File: config.mk
export PLATFORM = ihp-sg13g2
export DESIGN_NAME = decoder_n_seq_flat
export DESIGN_NICKNAME = d
export VERILOG_FILES = /design/src/rtl/decoder_n_seq_if.sv /design/src/rtl/decoder_n_seq.sv /design/src/flat_wrapper.sv
export SDC_FILE = /design/constraint.sdc
export NUM_CORES = 1
export LEC_CHECK = 0
export BUFFER_PORTS_ARGS = -buffer_cell sg13g2_buf_4
export CAP_MARGIN = 40
export CELL_PAD_IN_SITES_DETAIL_PLACEMENT = 0
export CELL_PAD_IN_SITES_GLOBAL_PLACEMENT = 2
export CORE_AREA = 20 20 83 86
export DETAILED_ROUTE_END_ITERATION = 8
export DIE_AREA = 0 0 103 106
export HOLD_SLACK_MARGIN = 0.05
export PLACE_DENSITY_LB_ADDON = 0.1
export SYNTH_ARGS = -nofsm -noshare
export SYNTH_HDL_FRONTEND = slang
export SYNTH_SLANG_ARGS = --single-unit
File: constraint.sdc
create_clock -name clk -period 1 [get_ports clk]
set_input_delay 0.05 -clock clk [delete_from_list [all_inputs] [get_ports clk]]
set_output_delay 0.05 -clock clk [all_outputs]
set_load 0.01 [all_outputs]
File: src/rtl/decoder_n_seq_if.sv
// rtl/decoder_n_seq_if.sv - select handshake and decoded-output bundle for decoder_n_seq
//
// Purpose: groups the select valid/ready handshake together with the registered
//          decoder outputs so producer and decoder connect through one port.
// Signals:
//   sel        N     select code to decode (master -> slave)
//   sel_valid  1     sel is valid this cycle (master -> slave)
//   sel_ready  1     decoder accepts sel this cycle (slave -> master)
//   y          OUTS  registered one-hot output, port polarity (slave -> master)
//   y_valid    1     y holds a decoded or scanned line (slave -> master)
//   scan_idx   N     active line index while scanning, else 0 (slave -> master)
//   wrap       1     one-cycle pulse when the scan wraps to line 0 (slave -> master)
interface decoder_n_seq_if #(
   parameter int N = 2
);
   localparam int OUTS = 2 ** N;

   logic [N-1:0]    sel;
   logic            sel_valid;
   logic            sel_ready;
   logic [OUTS-1:0] y;
   logic            y_valid;
   logic [N-1:0]    scan_idx;
   logic            wrap;

   modport master (
      output sel,
      output sel_valid,
      input  sel_ready,
      input  y,
      input  y_valid,
      input  scan_idx,
      input  wrap
   );

   modport slave (
      input  sel,
      input  sel_valid,
      output sel_ready,
      output y,
      output y_valid,
      output scan_idx,
      output wrap
   );
endinterface

File: src/rtl/decoder_n_seq.sv
// rtl/decoder_n_seq.sv - registered N-to-2^N one-hot decoder with valid/ready select and auto-scan
//
// Purpose: decodes an accepted select code into a registered one-hot line, or in
//          scan mode walks a single active line across all outputs, each line
//          staying active for DWELL cycles. Outputs come straight from flops so
//          they are glitch-free; internally y is only ever zero or one-hot.
// Parameters:
//   N          select width, OUTS = 2**N output lines
//   DWELL      cycles each line stays active while scanning (>= 1)
//   STICKY     1: hold the last decoded line until en drops or mode changes
//              0: a decoded line is a one-cycle pulse unless another transfer follows
//   ACTIVE_LOW 1: y is inverted at the port (idle reads all ones)
// Ports:
//   clk        rising-edge clock
//   rst_n      asynchronous active-low reset
//   en         block enable, 0 forces IDLE at the next edge
//   mode       0 = decode, 1 = scan
//   bus        decoder_n_seq_if slave: sel/sel_valid/sel_ready handshake and
//              y/y_valid/scan_idx/wrap outputs
module decoder_n_seq #(
   parameter int N          = 2,
   parameter int DWELL      = 4,
   parameter int STICKY     = 0,
   parameter int ACTIVE_LOW = 0
) (
   input  logic             clk,
   input  logic             rst_n,
   input  logic             en,
   input  logic             mode,
   decoder_n_seq_if.slave   bus
);
   localparam int OUTS = 2 ** N;
   localparam int CW   = (DWELL > 1) ? $clog2(DWELL) : 1;

   typedef enum logic [1:0] {
      ST_IDLE = 2'd0,
      ST_HOLD = 2'd1,
      ST_SCAN = 2'd2
   } state_t;

   state_t          state_q,    state_d;
   logic [OUTS-1:0] y_q,        y_d;
   logic            y_valid_q,  y_valid_d;
   logic [N-1:0]    scan_idx_q, scan_idx_d;
   logic            wrap_q,     wrap_d;
   logic [CW-1:0]   cnt_q,      cnt_d;

   logic            sel_ready;
   logic            xfer;
   logic            dwell_done;

   function automatic logic [OUTS-1:0] onehot(input logic [N-1:0] idx);
      logic [OUTS-1:0] o;
      o      = '0;
      o[idx] = 1'b1;
      return o;
   endfunction

   // Ready depends on the reset pin directly so nothing is accepted while reset
   // is held, even though the state register is already IDLE.
   assign sel_ready  = rst_n & en & ~mode & (state_q != ST_SCAN);
   assign xfer       = bus.sel_valid & sel_ready;
   assign dwell_done = (cnt_q == CW'(DWELL - 1));

   always_comb begin
      state_d    = state_q;
      y_d        = y_q;
      y_valid_d  = y_valid_q;
      scan_idx_d = scan_idx_q;
      wrap_d     = 1'b0;
      cnt_d      = cnt_q;

      if (!en) begin
         state_d    = ST_IDLE;
         y_d        = '0;
         y_valid_d  = 1'b0;
         scan_idx_d = '0;
         cnt_d      = '0;
      end else if (mode) begin
         if (state_q == ST_SCAN) begin
            if (dwell_done) begin
               cnt_d      = '0;
               // scan_idx is exactly N bits, so the increment wraps modulo OUTS
               scan_idx_d = scan_idx_q + 1'b1;
               wrap_d     = &scan_idx_q;
            end else begin
               cnt_d = cnt_q + 1'b1;
            end
            y_d       = onehot(scan_idx_d);
            y_valid_d = 1'b1;
         end else begin
            // entering scan from IDLE or HOLD always restarts at line 0
            state_d    = ST_SCAN;
            y_d        = onehot('0);
            y_valid_d  = 1'b1;
            scan_idx_d = '0;
            cnt_d      = '0;
         end
      end else if (state_q == ST_SCAN) begin
         state_d    = ST_IDLE;
         y_d        = '0;
         y_valid_d  = 1'b0;
         scan_idx_d = '0;
         cnt_d      = '0;
      end else if (xfer) begin
         state_d   = ST_HOLD;
         y_d       = onehot(bus.sel);
         y_valid_d = 1'b1;
      end else if ((state_q == ST_HOLD) && (STICKY != 0)) begin
         state_d = ST_HOLD;
      end else begin
         state_d   = ST_IDLE;
         y_d       = '0;
         y_valid_d = 1'b0;
      end
   end

   always_ff @(posedge clk or negedge rst_n) begin
      if (!rst_n) begin
         state_q    <= ST_IDLE;
         y_q        <= '0;
         y_valid_q  <= 1'b0;
         scan_idx_q <= '0;
         wrap_q     <= 1'b0;
         cnt_q      <= '0;
      end else begin
         state_q    <= state_d;
         y_q        <= y_d;
         y_valid_q  <= y_valid_d;
         scan_idx_q <= scan_idx_d;
         wrap_q     <= wrap_d;
         cnt_q      <= cnt_d;
      end
   end

   assign bus.sel_ready = sel_ready;
   assign bus.y         = (ACTIVE_LOW != 0) ? ~y_q : y_q;
   assign bus.y_valid   = y_valid_q;
   assign bus.scan_idx  = scan_idx_q;
   assign bus.wrap      = wrap_q;
endmodule
File: src/flat_wrapper.sv
// flat-port wrapper written by rule: the top's interface ports become plain ports
module decoder_n_seq_flat 
#(
   parameter int N          = 2,
   parameter int DWELL      = 4,
   parameter int STICKY     = 0,
   parameter int ACTIVE_LOW = 0
)
  (clk, rst_n, en, mode, bus_sel, bus_sel_valid, bus_sel_ready, bus_y, bus_y_valid, bus_scan_idx, bus_wrap);
  decoder_n_seq_if #(.N(N)) bus_i ();
  input  logic clk;
  input  logic rst_n;
  input  logic en;
  input  logic mode;
  input wire logic [$bits(bus_i.sel)-1:0] bus_sel;
  input wire logic [$bits(bus_i.sel_valid)-1:0] bus_sel_valid;
  output wire logic [$bits(bus_i.sel_ready)-1:0] bus_sel_ready;
  output wire logic [$bits(bus_i.y)-1:0] bus_y;
  output wire logic [$bits(bus_i.y_valid)-1:0] bus_y_valid;
  output wire logic [$bits(bus_i.scan_idx)-1:0] bus_scan_idx;
  output wire logic [$bits(bus_i.wrap)-1:0] bus_wrap;
  assign bus_i.sel = bus_sel;
  assign bus_i.sel_valid = bus_sel_valid;
  assign bus_sel_ready = bus_i.sel_ready;
  assign bus_y = bus_i.y;
  assign bus_y_valid = bus_i.y_valid;
  assign bus_scan_idx = bus_i.scan_idx;
  assign bus_wrap = bus_i.wrap;
  decoder_n_seq #(.N(N), .DWELL(DWELL), .STICKY(STICKY), .ACTIVE_LOW(ACTIVE_LOW)) u_core (.clk(clk), .rst_n(rst_n), .en(en), .mode(mode), .bus(bus_i));
endmodule
==> impl_metrics.tcl <==
set metrics [dict create \
    critPathLaunchType "primary input" \
    wl_metal4_um 0 \
    totalNegativeSetupSlack_ns 0 \
    ir_drop_v 0.00456 \
    grt_pass1_wl_um 2940 \
    crit_arrival_ns 0.95 \
    root_buffer "buf_2" \
    critical_path.endpoint_type "flop" \
    dp.cells 70 \
    timing.rr.end "u_core.bus.y[2]" \
    htreeDepth 1 \
    clkTransAtPathRegs_ns 0.07 \
    rsz0062_at_grt "false" \
    critPathMaxFanout 5 \
    finalHoldViolCount 0 \
    fp.dieW_um 103 \
    layout-drive-gt1-share_pct 27.3 \
    num_rows 16 \
    fin_area_um2 1290 \
    drt-metal2-wl_um 960 \
    route.metal3.wl_um 855 \
    r2r_cells 4 \
    wl_per_cell_um 23.6 \
    ys_seq_elements 12 \
    tritoncts "built" \
    slowest_stage "dlygate4sd3_1" \
    crit_end "u_core.cnt_q[1]" \
    tap_cells 0 \
    pre_cts_ws_ns 0.125 \
    crit_chain "dlygate4sd3_1 > buf_4 > nand2_1 > buf_1 > nor3_1 > o21ai_1 > o21ai_1" \
    coreArea_um2 3770 \
    die_y_um 106 \
    drc 0 \
    fill_cells 254 \
    r2r-start "u_core.state_q[1]" \
    io_pins 16 \
    grt_max_degree 9 \
    start_util_pct 25.5 \
    clock.fmax_mhz 1110 \
    synth_flop_cell "dfrbpq_1" \
    drv_fanout 0 \
    drv_slew 0 \
    maxCapViolCount 0 \
    utilization_pct 34.2 \
    antenna_found_initial 0 \
    cp_common_cell "o21ai_1" \
    post-route-min-period_ns 0.903 \
    cts_buffers 3 \
    synth.distinct_cells 16 \
    ant_nets 0 \
    crit_family "buffers and inverters" \
    critPathKind "primary input to flop" \
    fp.dieArea_um2 10900 \
    dr.pass1.iters 4 \
    cp_num_cells 7 \
    vias 414 \
    fin_crit_sh_pct 90.3 \
    leakagePower_nw 161 \
    p_total_uw 876 \
    setup_ws_ns 0.0967 \
    worst_pin_slew_ns 0.252 \
    dp_hpwl_um 1430 \
    worstPathRequired_ns 1.04 \
    whs_path_depth 3 \
    drt_wl_total_um 1820 \
    r2r_setup_slack_ns 0.16 \
    cts_buffer_depth 2 \
    power_per_cell_area_nw_per_um2 678 \
    slowest_delay_ns 0.35 \
    drtIter0Drc 6 \
    seq_area_frac_synth_pct 61.1 \
    cts.sinks 12 \
    whs_ns 0.0696 \
    ys_warn_count 1 \
    diodes 0 \
    synthCells 52 \
    layoutNonFillerInstCount 77 \
    setup_viol 0 \
    portBuffers 15 \
    hold_path_class "primary input to flop" \
    insertion_delay_ns 0.17 \
    place_congestion 0.488 \
    overflow 0 \
    syn2layout_area_growth_pct 34.3 \
    syn_nets 59 \
    viasPerCell 5.38 \
    clock_skew_ns 0.00372 \
    run_status "finished clean" \
    max-slew-margin-rel_pct 89.9 \
    grt.total_usage_pct 2.54 \
    grt_pass1_vias 466 \
    syn_avg_cell_area_um2 18.5 \
    synthesis.area_um2 962 \
    nets 86 \
    crit_start "mode" \
    path_buf_inv 3 \
    placed_area_um2 1200 \
]
==> synth_stat cells (2+ instances only) <==
library cell,number,area share (%)
nor2_1,2,1.5
dfrbpq_1,12,61
xnor2_1,2,3.0
nor3_1,3,2.8
nand3_1,2,1.9
nand2b_1,4,3.8
o21ai_1,6,5.7
nand3b_1,2,2.6
a21o_1,2,2.6
inv_1,3,1.7
nand2_1,9,6.8
==> logic make-up (layout without fill, tap and decap cells) <==
| group | Yosys count | after routing | synth area share, % |
|---|---|---|---|
| and+or+nand+nor | 26 | 26 | 24.9 |
| DFF | 12 | 12 | 61.1 |
| AOI/OAI and AO/OA | 9 | 9 | 9.25 |
| buffers and inverters | 3 | 28 | 1.70 |
| xor gates and xnor gates | 2 | 2 | 3.02 |
==> final cells by class <==
class	instances	area, µm²	share of cell area (%)
Clock buffer	3	27.2	2.11
Inverter	3	16.3	1.26
Multi-Input combinational cell	37	365	28.2
Sequential cell	12	588	45.5
Timing Repair Buffer	22	296	22.9
==> how the worst min path moves through the flow <==
stage          slack (ns)                end     startpoint
2_1_floorplan        0.13  u_core.state_q[0]           mode
3_3_place_gp         0.22    u_core.bus.y[0]     bus_sel[1]
3_5_place_dp         0.22    u_core.bus.y[0]     bus_sel[1]
4_1_cts              0.06  u_core.state_q[0]  bus_sel_valid
5_1_grt              0.06  u_core.state_q[0]  bus_sel_valid
6_report             0.07  u_core.state_q[0]  bus_sel_valid
==> per-layer routing <==
layer | global-route usage (%) | vias to the layer above | part of all wire, %
Metal1 | - | 236 | -
Metal3 | 4.31 | 2 | 47
Metal2 | 6.11 | 176 | 53
Metal4 | 0 | 0 | 0
Metal5 | 0 | - | 0
==> sequential cells by signal, summed over array words and instances, names as in the netlist <==
name,count
u_core.bus.scan_idx,2
u_core.state_q,2
u_core.bus.y_valid,1
u_core.bus.y,4
u_core.cnt_q,2
u_core.bus.wrap,1
==> cell usage in the layout (no fill, tap or decap) <==
| cell type | instances |
|---|---|
| nor3_1 | 2 |
| nand3b_1 | 2 |
| nand2b_1 | 4 |
| nand2_1 | 9 |
| nor2_1 | 2 |
| dlygate4sd3_1 | 3 |
| nand3_1 | 2 |
| inv_1 | 3 |
| a21oi_1 | 1 |
| dfrbpq_1 | 12 |
| and2_1 | 1 |
| nor3_2 | 1 |
| buf_4 | 15 |
| buf_1 | 4 |
| buf_2 | 3 |
| nor2b_2 | 1 |
| o21ai_1 | 6 |
| xnor2_1 | 2 |
| nor4_2 | 1 |
| a21o_1 | 2 |
| or2_1 | 1 |
==> worst min-delay path: stages <==
cell and delay [ns]:
buf_4 0.06, nand2_1 0.04, nor4_2 0.06
==> repair_timing <==
action | 4_1_cts | 5_1_grt
hold buffers | 3 | 0
endpoints found under the hold margin | 3 | 0
pin swaps | 0 | 1
gates resized for setup | 1 | 0
gates cloned | 0 | 0
endpoints found under the setup margin | 1 | 2
setup buffers | 0 | 1
==> power by group <==
part | internal (mW) | switching, mW | total [mW]
combinational | 0.0351 | 0.0272 | 0.0623
sequential | 0.653 | 0.00284 | 0.656
clock | 0.0602 | 0.0969 | 0.157
total | 0.749 | 0.127 | 0.876
No activity file was read; power rests on OpenSTA's default activity.
